--- src/rtl/program_loader.sv ---
// Instruction-memory loader: frames a byte stream (MAGIC, 16-bit word count, LE words, sum)
// into sequential 32-bit writes, and releases the cpu only after a checksum-valid image.
module program_loader #(
  parameter int          ADDR_WIDTH     = 10,
  parameter logic [7:0]  MAGIC          = 8'hA5,
  parameter int          TIMEOUT_CYCLES = 1000000
) (
  input  logic                  clock,
  input  logic                  reset,
  input  logic                  in_valid,
  input  logic [7:0]            in_data,
  output logic                  in_ready,
  output logic                  mem_write_enable,
  output logic [ADDR_WIDTH-1:0] mem_address,
  output logic [31:0]           mem_write_data,
  output logic                  cpu_enable,
  output logic                  busy,
  output logic                  load_done,
  output logic                  load_error
);

  localparam int TW = $clog2(TIMEOUT_CYCLES + 1);

  typedef enum logic [2:0] {IDLE, LEN0, LEN1, DATA, CSUM, DONE, ERROR} state_t;

  state_t      state, state_nxt;
  logic        acc, timeout;
  logic [7:0]  count_lo, csum;
  logic [15:0] count, len_n;
  logic [16:0] word_idx;
  logic [1:0]  byte_idx;
  logic [23:0] word_buf;
  logic [TW-1:0] idle_cnt;

  assign acc        = in_valid && in_ready;
  assign len_n      = {in_data, count_lo};
  assign busy       = (state == LEN0) || (state == LEN1) || (state == DATA) || (state == CSUM);
  assign load_done  = (state == DONE);
  assign cpu_enable = (state == DONE);
  assign load_error = (state == ERROR);
  // idle_cnt reaching TIMEOUT_CYCLES-1 with no byte this cycle means the limit is hit at this edge
  assign timeout    = busy && !acc && (idle_cnt == TW'(TIMEOUT_CYCLES - 1));

  always_ff @(posedge clock or negedge reset) begin
    if (!reset) state <= IDLE;
    else        state <= state_nxt;
  end

  always_comb begin
    state_nxt = state;
    case (state)
      IDLE, DONE, ERROR: if (acc && in_data == MAGIC) state_nxt = LEN0;
      LEN0: if (acc) state_nxt = LEN1;
      LEN1: if (acc) begin
        if ({1'b0, len_n} > (17'd1 << ADDR_WIDTH)) state_nxt = ERROR;
        else if (len_n == 16'd0)                   state_nxt = CSUM;
        else                                       state_nxt = DATA;
      end
      DATA: if (acc && byte_idx == 2'd3 && (word_idx + 17'd1) == {1'b0, count}) state_nxt = CSUM;
      CSUM: if (acc) state_nxt = (in_data == csum) ? DONE : ERROR;
      default: state_nxt = IDLE;
    endcase
    if (timeout) state_nxt = ERROR;
  end

  always_ff @(posedge clock or negedge reset) begin
    if (!reset) begin
      in_ready         <= 1'b0;
      mem_write_enable <= 1'b0;
      mem_address      <= '0;
      mem_write_data   <= '0;
      count_lo         <= '0;
      count            <= '0;
      csum             <= '0;
      word_idx         <= '0;
      byte_idx         <= '0;
      word_buf         <= '0;
      idle_cnt         <= '0;
    end else begin
      in_ready         <= 1'b1;
      mem_write_enable <= 1'b0;
      if (acc || !busy) idle_cnt <= '0;
      else              idle_cnt <= idle_cnt + TW'(1);
      if (acc) begin
        case (state)
          IDLE, DONE, ERROR: if (in_data == MAGIC) csum <= '0;
          LEN0: count_lo <= in_data;
          LEN1: begin
            count    <= len_n;
            word_idx <= '0;
            byte_idx <= '0;
          end
          DATA: begin
            csum     <= csum + in_data;
            byte_idx <= byte_idx + 2'd1;
            case (byte_idx)
              2'd0: word_buf[7:0]   <= in_data;
              2'd1: word_buf[15:8]  <= in_data;
              2'd2: word_buf[23:16] <= in_data;
              default: begin
                // top byte goes straight into the write register, so the strobe lands next cycle
                mem_write_enable <= 1'b1;
                mem_address      <= word_idx[ADDR_WIDTH-1:0];
                mem_write_data   <= {in_data, word_buf};
                word_idx         <= word_idx + 17'd1;
              end
            endcase
          end
          default: ;
        endcase
      end
    end
  end

endmodule

--- config.mk ---
export PLATFORM = ihp-sg13g2
export DESIGN_NAME = program_loader
export DESIGN_NICKNAME = d
export VERILOG_FILES = /design/src/rtl/program_loader.sv
export SDC_FILE = /design/constraint.sdc
export NUM_CORES = 1
export LEC_CHECK = 0
export BUFFER_PORTS_ARGS = -buffer_cell sg13g2_buf_4
export CAP_MARGIN = 20
export CORE_MARGIN = 18
export CORE_UTILIZATION = 35
export DETAILED_ROUTE_END_ITERATION = 8
export PLACE_DENSITY = 0.59
export SLEW_MARGIN = 20
export SYNTH_ARGS = -nofsm -noshare
export SYNTH_HDL_FRONTEND = slang
export SYNTH_SLANG_ARGS = --single-unit
--- constraint.sdc ---
create_clock -name clock -period 2.2 [get_ports clock]
set_clock_uncertainty 0.15 [all_clocks]
set_input_delay 0 -clock clock [delete_from_list [all_inputs] [get_ports clock]]
set_output_delay 0 -clock clock [all_outputs]
set_load 0.005 [all_outputs]
==> impl_metrics.xml, run 1 <==
<?xml version="1.0" encoding="UTF-8"?>
<metrics>
  <group name="run_status">
    <metric name="outcome" unit="">finished with violations</metric>
    <metric name="failed_checks" unit="">max-fanout violations</metric>
  </group>
  <group name="cells_and_area">
    <metric name="design.final.nets" unit="">826</metric>
    <metric name="fillerInstances" unit="">2141</metric>
    <metric name="finish.cell_count_without_fillers" unit="">827</metric>
    <metric name="area_delta_synth_final" unit="%">21.3</metric>
    <metric name="antenna-diode-count" unit="">0</metric>
    <metric name="drive_gt1_frac" unit="">0.144</metric>
    <metric name="layout.core_utilization" unit="">0.429</metric>
  </group>
  <group name="pwr">
    <metric name="power.clock.fraction" unit="">0.331</metric>
    <metric name="switching_power_of_the_nets" unit="W">0.00191</metric>
    <metric name="power.combinational.fraction" unit="">0.156</metric>
    <metric name="switching_share" unit="">0.205</metric>
    <metric name="p_int" unit="W">0.00741</metric>
    <metric name="ir_drop" unit="mV">12.5</metric>
    <metric name="power.density" unit="nW/um^2">605</metric>
    <metric name="p_seq_frac" unit="">0.513</metric>
    <metric name="power.leakage" unit="nW">1390</metric>
  </group>
  <group name="synthesis">
    <metric name="ys_top_cells_by_area" unit="">dfrbpq_1 (55%), mux2_1 (12%), o21ai_1 (5.0%)</metric>
    <metric name="yosysWarnings" unit="">1</metric>
    <metric name="post-synth-top-count-cell" unit="">dfrbpq_1</metric>
    <metric name="yosys_register_bits" unit="">142</metric>
    <metric name="synth-seq-area-share" unit="">0.547</metric>
    <metric name="postSynthNetCount" unit="">693</metric>
    <metric name="synth_ff_type" unit="">dfrbpq_1</metric>
    <metric name="synth_area" unit="sq um">12700</metric>
    <metric name="post_synth_most_frequent_cells" unit="">dfrbpq_1 (142), mux2_1 (81), o21ai_1 (70)</metric>
    <metric name="post_synthesis_instance_total" unit="">682</metric>
    <metric name="yosysTopAreaCell" unit="">dfrbpq_1</metric>
    <metric name="fraction_of_synthesized_cell_area_taken_by_the_top_area_cell_type" unit="">0.547</metric>
    <metric name="yosysUniqueCellTypes" unit="">32</metric>
    <metric name="mean_area_per_synthesized_cell" unit="sq um">18.6</metric>
  </group>
  <group name="timing">
    <metric name="setup_tns" unit="ns">0</metric>
    <metric name="timing.final.hold_violations" unit="">0</metric>
    <metric name="fanout_violations" unit="">1</metric>
    <metric name="setup-violations-final" unit="">0</metric>
    <metric name="min_period" unit="ns">1.96</metric>
    <metric name="rsz0062_at_grt" unit="">no</metric>
    <metric name="max_clock_freq" unit="MHz">511</metric>
    <metric name="worst_hold_slack" unit="ns">0.0708</metric>
    <metric name="maxSlewViolCount" unit="">0</metric>
    <metric name="max_slew_margin_vs_limit" unit="">0.863</metric>
    <metric name="post-route-period-util" unit="">0.889</metric>
    <metric name="worst-slew-pin-transition" unit="ns">0.344</metric>
    <metric name="worst_slack" unit="ns">0.244</metric>
  </group>
  <group name="setup_path">
    <metric name="cp.required" unit="ns">2.29</metric>
    <metric name="cp_slowest_cell" unit="">dfrbpq_1</metric>
    <metric name="category_of_the_worst_setup_path_launch_point" unit="">flop</metric>
    <metric name="crit-reg2reg-launch" unit="">word_idx[3]$_DFFE_PN0P_</metric>
    <metric name="cp_slowest_stage_delay" unit="ns">0.25</metric>
    <metric name="crit_path_end_kind" unit="">flop</metric>
    <metric name="worst-r2r-cell-count" unit="">10</metric>
    <metric name="critical_path_arrival" unit="ns">2.05</metric>
    <metric name="peak_fanout_along_the_critical_path" unit="">8</metric>
    <metric name="cp_cell_sequence" unit="">nand4_1 &gt; buf_4 &gt; buf_1 &gt; nor4_2 &gt; and2_1 &gt; xnor2_1 &gt; a221oi_1 &gt; nor4_1 &gt; a22oi_1 &gt; mux2_1</metric>
    <metric name="startpoint" unit="">word_idx[3]$_DFFE_PN0P_</metric>
    <metric name="timing_worst_setup_path_type" unit="">flop to flop</metric>
  </group>
  <group name="routing">
    <metric name="drt_pass1_iterations" unit="">4</metric>
    <metric name="drt_iter0_drc" unit="">230</metric>
    <metric name="ant_nets" unit="">0</metric>
    <metric name="route.vias.total" unit="">5015</metric>
    <metric name="drt_wl_total" unit="mm">22.3</metric>
    <metric name="vias_per_cell" unit="">6.06</metric>
    <metric name="route.detailed.wl_per_inst" unit="um">27.0</metric>
    <metric name="drc" unit="">0</metric>
  </group>
  <group name="die">
    <metric name="floorplan.die.height" unit="um">227</metric>
    <metric name="boundaryPins" unit="">59</metric>
    <metric name="die_extent_in_x" unit="um">227</metric>
    <metric name="rows" unit="">50</metric>
    <metric name="core_area" unit="sq um">35900</metric>
    <metric name="die-area" unit="sq um">51300</metric>
    <metric name="num_tap_cells" unit="">0</metric>
    <metric name="floorplan.initialDensity" unit="">0.354</metric>
  </group>
  <group name="grt">
    <metric name="grt_util_all_layers" unit="">0.0597</metric>
    <metric name="largest_net_degree_at_the_start_of_global_routing" unit="">17</metric>
    <metric name="grt_antenna_before_repair" unit="">0</metric>
    <metric name="global_route.overflow_total" unit="">0</metric>
    <metric name="first_global_vias" unit="">5358</metric>
    <metric name="grt_first_pass_wirelength" unit="mm">35.6</metric>
  </group>
  <group name="cts">
    <metric name="numClockSinks" unit="">142</metric>
    <metric name="cts.reportedPaths.clkPinSlew" unit="ns">0.03</metric>
    <metric name="cts_resized" unit="">0</metric>
    <metric name="clock_latency" unit="ns">0.37</metric>
    <metric name="cts-htree-levels" unit="">5</metric>
    <metric name="cts_tree" unit="">done</metric>
    <metric name="cts_max_path_buffers" unit="">3</metric>
    <metric name="cts_inserted_buffers" unit="">49</metric>
    <metric name="cts.root.buffer_cell" unit="">buf_8</metric>
  </group>
  <group name="placed_design">
    <metric name="detailedPlace.worstSlack" unit="ns">0.119</metric>
    <metric name="place.gp.congestion" unit="">0.471</metric>
    <metric name="hpwl_after_detailed_placement" unit="mm">16.6</metric>
    <metric name="port_buffers" unit="">58</metric>
    <metric name="place_inst" unit="">749</metric>
  </group>
  <group name="hold_path">
    <metric name="hold_start" unit="">in_data[5]</metric>
    <metric name="cell_depth_of_the_worst_min_delay_path" unit="">4</metric>
    <metric name="hp-class" unit="">input pin to flop</metric>
  </group>
  <group name="job">
    <metric name="max-cap-violations" unit="">0</metric>
  </group>
</metrics>
==> kinds of logic after synthesis <==
kind of cell,after synthesis,share of synthesized area
AO/OA/AOI/OAI,101,0.0761
XOR/XNOR,47,0.0537
buffers and inverters,79,0.0445
flip-flops,142,0.547
multiplexers,81,0.116
other,1,0.000571
AND/OR/NAND/NOR,231,0.162
==> layout by cell type (no fill, tap or decap), types with 5 or more instances in the layout <==
cell	count
nor4_1	16
buf_1	62
nand2b_1	9
nand2_1	60
xnor2_1	30
nor2b_1	11
buf_16	16
a21oi_1	17
nand4_1	10
and3_1	7
or2_1	6
dlygate4sd3_1	10
mux2_1	81
xor2_1	17
nor3_1	14
inv_1	38
buf_4	60
and2_1	9
dfrbpq_1	142
nand3b_1	5
o21ai_1	70
nor2_1	54
buf_8	35
a21o_1	8
nand3_1	16
==> layer usage <==
metal	vias up	routed length, um	part of all wire	global-route usage
Metal5	-	0	0	0
Metal4	0	205	0.0092	0
Metal3	38	10500	0.47	0.101
Metal2	2257	11600	0.52	0.142
Metal1	2720	-	-	-
==> power groups by stage <==
stage | Clock (W) | Combinational [W] | Sequential (W)
detailed placement | 0 | 0.00146 | 0.00482
global placement | 0 | 0.00145 | 0.00481
global route | 0.00326 | 0.00163 | 0.00486
CTS | 0.00313 | 0.00148 | 0.00479
floorplan | 0 | 0.00102 | 0.00467
finish | 0.00308 | 0.00146 | 0.00478
==> flip-flops by register name (all words and copies together) (netlist names) <==
| name | cells |
|---|---|
| byte_idx | 2 |
| count | 16 |
| count_lo | 8 |
| csum | 8 |
| idle_cnt | 20 |
| in_ready | 1 |
| mem_address | 10 |
| mem_write_data | 32 |
| mem_write_enable | 1 |
| state | 3 |
| word_buf | 24 |
| word_idx | 17 |
==> path summary, 6_finish.rpt <==
| path | to | slack, ns |
|---|---|---|
| max in group asynchronous | mem_write_data[5]$_DFFE_PN0P_ | 1.14 |
| hold / removal | count[13]$_DFFE_PN0P_ | 0.07 |
| setup / recovery | state[1]$_DFFE_PN0P_ | 0.24 |
| min in group asynchronous | count[11]$_DFFE_PN0P_ | 0.23 |
| hold reg to reg | mem_address[8]$_DFFE_PN0P_ | 0.13 |
| setup reg to reg | state[1]$_DFFE_PN0P_ | 0.24 |
==> cell type report <==
type / instances / area [sq um] / share of cell area
Clock inverter: 14 / 76.2 / 0.00494
Sequential cell: 142 / 6960 / 0.451
Inverter: 24 / 131 / 0.00847
Multi-Input combinational cell: 460 / 5180 / 0.336
Timing Repair Buffer: 137 / 1560 / 0.101
Clock buffer: 49 / 1500 / 0.0976
Tie cell: 1 / 7.26 / 0.000471
==> metrics by stage <==
step	total power, W	area, sq um
after CTS	0.00940	15400
after floorplan	0.00569	12700
final	0.00932	15400
after global routing	0.00975	15400
after detailed placement	0.00628	13600
after global placement	0.00627	13600
==> repair_timing <==
item,in CTS,in global routing
setup buffers,0,5
hold buffers,10,0
endpoints found under the setup margin,0,3
hold endpoints to repair,90,0
==> worst max-delay path: cells and delay by family, from the launching register on <==
family	cells	cell delay [ns]
AO/OA/AOI/OAI	2	0.26
flip-flops	1	0.25
multiplexers	1	0.17
AND/OR/NAND/NOR	4	0.70
XOR/XNOR	1	0.11
buffers and inverters	2	0.20
Power figures use the tool's default switching activity.
==> inputs of run 2 (changes only) <==
--- a/config.mk
+++ b/config.mk
@@ -9,6 +9,7 @@
 export CAP_MARGIN = 20
 export CORE_MARGIN = 18
 export CORE_UTILIZATION = 35
+export CTS_BUF_LIST = sg13g2_buf_8
 export DETAILED_ROUTE_END_ITERATION = 8
 export PLACE_DENSITY = 0.59
 export SLEW_MARGIN = 20
==> run 2 against run 1 <==
  * The flow still finishes with violations (max-fanout violations)
  * Clock power fell by 20%
  * Setup slack gained 0.0088 ns
  * Fmax grew 0.45%
  * Routed wire length grew 0.28%
  * Critical endpoint unchanged
==> impl_metrics.xml, run 2 (synthesis results as in run 1) <==
<?xml version="1.0" encoding="UTF-8"?>
<metrics>
  <group name="cts">
    <metric name="cts_resized" unit="">0</metric>
    <metric name="clock_latency" unit="ns">0.30</metric>
    <metric name="cts_max_path_buffers" unit="">3</metric>
    <metric name="cts.reportedPaths.clkPinSlew" unit="ns">0.03</metric>
    <metric name="cts_inserted_buffers" unit="">49</metric>
    <metric name="cts-htree-levels" unit="">5</metric>
    <metric name="cts_tree" unit="">done</metric>
    <metric name="cts.root.buffer_cell" unit="">buf_8</metric>
    <metric name="numClockSinks" unit="">142</metric>
  </group>
  <group name="grt">
    <metric name="grt_antenna_before_repair" unit="">0</metric>
    <metric name="grt_util_all_layers" unit="">0.0595</metric>
    <metric name="grt_first_pass_wirelength" unit="mm">35.6</metric>
    <metric name="global_route.overflow_total" unit="">0</metric>
    <metric name="first_global_vias" unit="">5354</metric>
    <metric name="largest_net_degree_at_the_start_of_global_routing" unit="">17</metric>
  </group>
  <group name="timing">
    <metric name="fanout_violations" unit="">1</metric>
    <metric name="timing.final.hold_violations" unit="">0</metric>
    <metric name="maxSlewViolCount" unit="">0</metric>
    <metric name="post-route-period-util" unit="">0.885</metric>
    <metric name="setup-violations-final" unit="">0</metric>
    <metric name="setup_tns" unit="ns">0</metric>
    <metric name="min_period" unit="ns">1.95</metric>
    <metric name="worst-slew-pin-transition" unit="ns">0.347</metric>
    <metric name="max_clock_freq" unit="MHz">514</metric>
    <metric name="worst_slack" unit="ns">0.253</metric>
    <metric name="max_slew_margin_vs_limit" unit="">0.862</metric>
    <metric name="rsz0062_at_grt" unit="">no</metric>
  </group>
  <group name="cells_and_area">
    <metric name="area_delta_synth_final" unit="%">18.5</metric>
    <metric name="fillerInstances" unit="">2170</metric>
    <metric name="drive_gt1_frac" unit="">0.144</metric>
    <metric name="largest_register" unit="">mem_write_data</metric>
    <metric name="layout_commonest_cell" unit="">dfrbpq_1</metric>
    <metric name="layout_top_registers" unit="">mem_write_data x32, word_buf x24, idle_cnt x20</metric>
    <metric name="antenna-diode-count" unit="">0</metric>
    <metric name="design.final.nets" unit="">826</metric>
    <metric name="final_cell_mix" unit="">dfrbpq_1 (142), mux2_1 (81), o21ai_1 (70), buf_1 (62)</metric>
    <metric name="largest_reg_flops" unit="">32</metric>
  </group>
  <group name="setup_path">
    <metric name="reg2reg_to" unit="">state[1]$_DFFE_PN0P_</metric>
    <metric name="r2r_slack" unit="ns">0.25</metric>
    <metric name="startpoint" unit="">word_idx[2]$_DFFE_PN0P_</metric>
    <metric name="critPathBufInv" unit="">2</metric>
    <metric name="category_of_the_worst_setup_path_launch_point" unit="">flop</metric>
    <metric name="cp_cell_sequence" unit="">nand4_1 &gt; buf_4 &gt; buf_1 &gt; nor4_2 &gt; and2_1 &gt; xnor2_1 &gt; a221oi_1 &gt; nor4_1 &gt; a22oi_1 &gt; mux2_1</metric>
    <metric name="crit-reg2reg-launch" unit="">word_idx[2]$_DFFE_PN0P_</metric>
    <metric name="critPathTopFamily" unit="">simple AND/OR/NAND/NOR gates</metric>
    <metric name="cp_slowest_stage_delay" unit="ns">0.25</metric>
    <metric name="cp.required" unit="ns">2.23</metric>
    <metric name="crit_path_end_kind" unit="">flop</metric>
    <metric name="cp_slowest_cell" unit="">dfrbpq_1</metric>
    <metric name="critical_path_arrival" unit="ns">1.98</metric>
    <metric name="timing_worst_setup_path_type" unit="">flop to flop</metric>
    <metric name="worst-r2r-cell-count" unit="">10</metric>
    <metric name="peak_fanout_along_the_critical_path" unit="">7</metric>
  </group>
  <group name="pwr">
    <metric name="switching_power_of_the_nets" unit="W">0.00183</metric>
    <metric name="p_int" unit="W">0.00688</metric>
    <metric name="power.leakage" unit="nW">1400</metric>
    <metric name="power.clock.fraction" unit="">0.284</metric>
    <metric name="power.combinational.fraction" unit="">0.168</metric>
    <metric name="p_seq_frac" unit="">0.548</metric>
    <metric name="ir_drop" unit="mV">9.10</metric>
    <metric name="switching_share" unit="">0.210</metric>
    <metric name="power.density" unit="nW/um^2">578</metric>
  </group>
  <group name="routing">
    <metric name="route.vias.total" unit="">5040</metric>
    <metric name="drt_pass1_iterations" unit="">4</metric>
    <metric name="route.detailed.wl_per_inst" unit="um">27.0</metric>
    <metric name="drt_wl_total" unit="mm">22.4</metric>
    <metric name="drc" unit="">0</metric>
    <metric name="vias_per_cell" unit="">6.09</metric>
    <metric name="drt_iter0_drc" unit="">195</metric>
    <metric name="ant_nets" unit="">0</metric>
  </group>
  <group name="die">
    <metric name="die-area" unit="sq um">51300</metric>
    <metric name="die_extent_in_x" unit="um">227</metric>
    <metric name="core_area" unit="sq um">35900</metric>
    <metric name="num_tap_cells" unit="">0</metric>
    <metric name="boundaryPins" unit="">59</metric>
    <metric name="floorplan.initialDensity" unit="">0.354</metric>
    <metric name="rows" unit="">50</metric>
    <metric name="floorplan.die.height" unit="um">227</metric>
  </group>
  <group name="job">
    <metric name="max-cap-violations" unit="">0</metric>
  </group>
  <group name="hold_path">
    <metric name="hold_start" unit="">mem_address[8]$_DFFE_PN0P_</metric>
    <metric name="cell_depth_of_the_worst_min_delay_path" unit="">2</metric>
    <metric name="hold_path_end" unit="">mem_address[8]$_DFFE_PN0P_</metric>
    <metric name="hp-class" unit="">flop to flop</metric>
  </group>
  <group name="placed_design">
    <metric name="port_buffers" unit="">58</metric>
    <metric name="hpwl_after_detailed_placement" unit="mm">16.6</metric>
    <metric name="detailedPlace.worstSlack" unit="ns">0.119</metric>
    <metric name="place.gp.congestion" unit="">0.471</metric>
  </group>
  <group name="run_status">
    <metric name="failed_checks" unit="">max-fanout violations</metric>
    <metric name="outcome" unit="">finished with violations</metric>
  </group>
</metrics>
## run 2: metrics by stage
step	hold slack [ns]	util	area, sq um	total power [W]	instances
global route	0.118	0.419	15100	0.00913	827
global placement	0.0457	0.379	13600	0.00627	749
detailed placement	0.0497	0.379	13600	0.00628	749
finish	0.134	0.419	15100	0.00871	827
CTS	0.124	0.418	15000	0.00878	822
floorplan	-0.0530	-	12700	0.00569	682
## run 2: layout make-up
class | instances | area [sq um] | area share
multi-input cells | 460 | 5180 | 0.344
clock buffers | 49 | 1160 | 0.0767
flip-flops and latches | 142 | 6960 | 0.462
inverters | 24 | 131 | 0.00867
repair buffers | 137 | 1560 | 0.103
clock inverters | 14 | 76.2 | 0.00506
tie cells | 1 | 7.26 | 0.000482
## run 2: worst min-delay path, delay by kind of cell, from the launching register on
kind               cells  cell delay (ns)
DFF                    1             0.17
and+or+nand+nor        1             0.04
AOI/OAI and AO/OA      1             0.04
## run 2: timing repair
| action | CTS | global route |
|---|---|---|
| endpoints found under the hold margin | 71 | 0 |
| setup buffers | 0 | 5 |
| hold buffers | 10 | 0 |
| setup endpoints to repair | 0 | 3 |
## run 2: power by group through the flow
| stage | Clock [W] | Sequential, W | Combinational [W] |
|---|---|---|---|
| 2_1_floorplan | 0 | 0.00467 | 0.00102 |
| 3_3_place_gp | 0 | 0.00481 | 0.00145 |
| 3_5_place_dp | 0 | 0.00482 | 0.00146 |
| 4_1_cts | 0.00251 | 0.00479 | 0.00148 |
| 5_1_grt | 0.00264 | 0.00486 | 0.00163 |
| 6_report | 0.00247 | 0.00478 | 0.00146 |
## run 2: per-layer routing
layer / wire [um] / global-route usage / up-vias / part of all wire
Metal1: - / - / 2718 / -
Metal2: 11700 / 0.142 / 2268 / 0.52
Metal3: 10400 / 0.100 / 52 / 0.47
Metal4: 273 / 0 / 2 / 0.012
Metal5: 7 / 0 / - / 0.00031
## run 2: how the worst max path moves through the flow
stage | end | slack, ns | cells after the start
after floorplan | idle_cnt[18]$_DFF_PN0_ | 0.41 | 9
after global placement | state[0]$_DFFE_PN0P_ | 0.18 | 8
after detailed placement | state[1]$_DFFE_PN0P_ | 0.12 | 8
after CTS | state[1]$_DFFE_PN0P_ | 0.1 | 8
after global routing | state[0]$_DFFE_PN0P_ | 0.10 | 8
final | state[1]$_DFFE_PN0P_ | 0.25 | 10
==> inputs of run 3 (changes only) <==
--- a/config.mk
+++ b/config.mk
@@ -8,10 +8,10 @@
 export BUFFER_PORTS_ARGS = -buffer_cell sg13g2_buf_4
 export CAP_MARGIN = 20
 export CORE_MARGIN = 18
-export CORE_UTILIZATION = 35
+export CORE_UTILIZATION = 40
 export CTS_BUF_LIST = sg13g2_buf_8
 export DETAILED_ROUTE_END_ITERATION = 8
-export PLACE_DENSITY = 0.59
+export PLACE_DENSITY = 0.65
 export SLEW_MARGIN = 20
 export SYNTH_ARGS = -nofsm -noshare
 export SYNTH_HDL_FRONTEND = slang
==> run 3 against run 2 <==
  * The flow still finishes with violations (max-fanout violations)
  * Via count rose by 3.9%
  * Die area fell by 11%
  * Sequential power barely moved
  * First-iteration DRC count rose by 56%
  * Combinational power barely moved
  * Sequential share of layout area rose by 0.078 points
  * Critical path depth fell by 2
==> impl_metrics.xml, run 3 (synthesis results as in run 1) <==
<?xml version="1.0" encoding="UTF-8"?>
<metrics>
  <group name="run_status">
    <metric name="outcome" unit="">finished with violations</metric>
    <metric name="failed_checks" unit="">max-fanout violations</metric>
  </group>
  <group name="setup_path">
    <metric name="category_of_the_worst_setup_path_launch_point" unit="">flop</metric>
    <metric name="critical_path_arrival" unit="ns">2.09</metric>
    <metric name="reg2reg_to" unit="">state[0]$_DFFE_PN0P_</metric>
    <metric name="cp_slowest_cell" unit="">nand4_1</metric>
    <metric name="worst-r2r-cell-count" unit="">8</metric>
    <metric name="crit-reg2reg-launch" unit="">word_idx[7]$_DFFE_PN0P_</metric>
    <metric name="startpoint" unit="">word_idx[7]$_DFFE_PN0P_</metric>
    <metric name="peak_fanout_along_the_critical_path" unit="">7</metric>
    <metric name="timing_worst_setup_path_type" unit="">flop to flop</metric>
    <metric name="cp.required" unit="ns">2.23</metric>
    <metric name="r2r_slack" unit="ns">0.14</metric>
    <metric name="cp_cell_sequence" unit="">nand4_1 &gt; nor4_2 &gt; and2_1 &gt; xnor2_1 &gt; a221oi_1 &gt; nor4_1 &gt; a22oi_1 &gt; mux2_1</metric>
    <metric name="critical_path_destination" unit="">state[0]$_DFFE_PN0P_</metric>
    <metric name="crit_path_end_kind" unit="">flop</metric>
    <metric name="cp_slowest_stage_delay" unit="ns">0.30</metric>
  </group>
  <group name="routing">
    <metric name="drt_iter0_drc" unit="">305</metric>
    <metric name="route.layer.metal2.wl" unit="mm">12.6</metric>
    <metric name="ant_nets" unit="">0</metric>
    <metric name="route.vias.total" unit="">5235</metric>
    <metric name="metal3WireLength" unit="mm">10.1</metric>
    <metric name="route.detailed.wl_per_inst" unit="um">28.2</metric>
    <metric name="vias_per_cell" unit="">6.34</metric>
    <metric name="drt_wl_total" unit="mm">23.3</metric>
    <metric name="metal4_length" unit="um">520</metric>
    <metric name="drt_pass1_iterations" unit="">4</metric>
    <metric name="drc" unit="">0</metric>
  </group>
  <group name="timing">
    <metric name="worst_slack" unit="ns">0.139</metric>
    <metric name="maxSlewViolCount" unit="">0</metric>
    <metric name="setup_tns" unit="ns">0</metric>
    <metric name="worst-slew-pin-transition" unit="ns">0.403</metric>
    <metric name="setup-violations-final" unit="">0</metric>
    <metric name="max_clock_freq" unit="MHz">485</metric>
    <metric name="min_period" unit="ns">2.06</metric>
    <metric name="rsz0062_at_grt" unit="">no</metric>
    <metric name="max_slew_margin_vs_limit" unit="">0.839</metric>
    <metric name="worst_hold_slack" unit="ns">0.133</metric>
    <metric name="post-route-period-util" unit="">0.937</metric>
    <metric name="timing.final.hold_violations" unit="">0</metric>
    <metric name="fanout_violations" unit="">1</metric>
  </group>
  <group name="cts">
    <metric name="cts_inserted_buffers" unit="">49</metric>
    <metric name="numClockSinks" unit="">142</metric>
    <metric name="cts_tree" unit="">done</metric>
    <metric name="cts.reportedPaths.clkPinSlew" unit="ns">0.02</metric>
    <metric name="cts-htree-levels" unit="">5</metric>
    <metric name="clock_latency" unit="ns">0.30</metric>
    <metric name="cts.root.buffer_cell" unit="">buf_8</metric>
    <metric name="cts_max_path_buffers" unit="">3</metric>
    <metric name="cts_resized" unit="">0</metric>
  </group>
  <group name="cells_and_area">
    <metric name="final_cell_mix" unit="">dfrbpq_1 (142), mux2_1 (81), o21ai_1 (70), buf_1 (63)</metric>
    <metric name="largest_register" unit="">mem_write_data</metric>
    <metric name="drive_gt1_frac" unit="">0.142</metric>
    <metric name="layout_commonest_cell" unit="">dfrbpq_1</metric>
    <metric name="layout_top_registers" unit="">mem_write_data x32, word_buf x24, idle_cnt x20</metric>
    <metric name="antenna-diode-count" unit="">0</metric>
    <metric name="design.final.nets" unit="">825</metric>
    <metric name="area_delta_synth_final" unit="%">18.3</metric>
    <metric name="stdcell_area" unit="sq um">15000</metric>
    <metric name="layout.core_utilization" unit="">0.487</metric>
    <metric name="fillerInstances" unit="">1726</metric>
    <metric name="largest_reg_flops" unit="">32</metric>
  </group>
  <group name="die">
    <metric name="core_area" unit="sq um">30900</metric>
    <metric name="die_extent_in_x" unit="um">214</metric>
    <metric name="boundaryPins" unit="">59</metric>
    <metric name="floorplan.initialDensity" unit="">0.412</metric>
    <metric name="die-area" unit="sq um">45900</metric>
    <metric name="rows" unit="">46</metric>
    <metric name="floorplan.die.height" unit="um">214</metric>
    <metric name="num_tap_cells" unit="">0</metric>
  </group>
  <group name="pwr">
    <metric name="p_seq_frac" unit="">0.547</metric>
    <metric name="p_int" unit="W">0.00688</metric>
    <metric name="power.density" unit="nW/um^2">582</metric>
    <metric name="power.clock.fraction" unit="">0.283</metric>
    <metric name="switching_power_of_the_nets" unit="W">0.00187</metric>
    <metric name="power.combinational.fraction" unit="">0.171</metric>
    <metric name="switching_share" unit="">0.213</metric>
    <metric name="power.leakage" unit="nW">1090</metric>
    <metric name="ir_drop" unit="mV">16.9</metric>
  </group>
  <group name="job">
    <metric name="max-cap-violations" unit="">0</metric>
  </group>
  <group name="placed_design">
    <metric name="detailedPlace.worstSlack" unit="ns">0.126</metric>
    <metric name="dpl-instance-area" unit="sq um">13600</metric>
    <metric name="port_buffers" unit="">58</metric>
    <metric name="hpwl_after_detailed_placement" unit="mm">17.3</metric>
    <metric name="place.gp.congestion" unit="">0.505</metric>
  </group>
  <group name="grt">
    <metric name="grt_util_all_layers" unit="">0.0702</metric>
    <metric name="grt_antenna_before_repair" unit="">0</metric>
    <metric name="first_global_vias" unit="">5521</metric>
    <metric name="largest_net_degree_at_the_start_of_global_routing" unit="">17</metric>
    <metric name="global_route.overflow_total" unit="">0</metric>
    <metric name="grt_first_pass_wirelength" unit="mm">37.6</metric>
  </group>
  <group name="hold_path">
    <metric name="hp-class" unit="">flop to flop</metric>
  </group>
</metrics>
run 3: layer usage:
layer / share of wire / global-route usage
Metal3: 0.43 / 0.111
Metal5: 0.0012 / 0
Metal4: 0.022 / 0.000675
Metal2: 0.54 / 0.176
run 3: repair_timing:
item	CTS	global route
hold buffers	10	0
endpoints found under the setup margin	0	3
setup buffers	0	2
endpoints found under the hold margin	66	0
run 3: cell type report:
type	count	area, sq um	share of cell area
Multi-Input combinational cell	460	5180	0.345
Timing Repair Buffer	136	1530	0.102
Clock inverter	14	76.2	0.00507
Sequential cell	142	6960	0.462
Clock buffer	49	1160	0.0768
Inverter	24	131	0.00868
Tie cell	1	7.26	0.000482
run 3: per-stage QoR:
step	total power [W]	std cells
2_1_floorplan	0.00569	682
3_3_place_gp	0.00623	750
3_5_place_dp	0.00630	751
4_1_cts	0.00880	824
5_1_grt	0.00914	826
6_report	0.00875	826
run 3: worst max-delay path, delay by kind of cell, from the launching register on:
kind / cells / cell delay [ns]
AOI/OAI and AO/OA: 2 / 0.29
xor gates and xnor gates: 1 / 0.11
DFF: 1 / 0.26
muxes: 1 / 0.18
and+or+nand+nor: 4 / 0.94
run 3: how the worst min path moves through the flow:
stage	end	depth (start not counted)	slack (ns)	startpoint
floorplan	byte_idx[0]$_DFFE_PN0P_	0	-0.05	reset
global placement	count[12]$_DFFE_PN0P_	3	0.06	in_data[4]
detailed placement	count[12]$_DFFE_PN0P_	3	0.06	in_data[4]
CTS	word_buf[11]$_DFFE_PN0P_	3	0.12	in_data[3]
global route	word_buf[11]$_DFFE_PN0P_	3	0.13	in_data[3]
finish	mem_address[8]$_DFFE_PN0P_	2	0.13	mem_address[8]$_DFFE_PN0P_
run 3: power groups by stage:
stage / sequential [W] / combinational (W) / clock, W
floorplan: 0.00467 / 0.00102 / 0
global placement: 0.00480 / 0.00144 / 0
detailed placement: 0.00482 / 0.00148 / 0
CTS: 0.00480 / 0.00150 / 0.00250
global route: 0.00486 / 0.00166 / 0.00262
finish: 0.00479 / 0.00149 / 0.00247
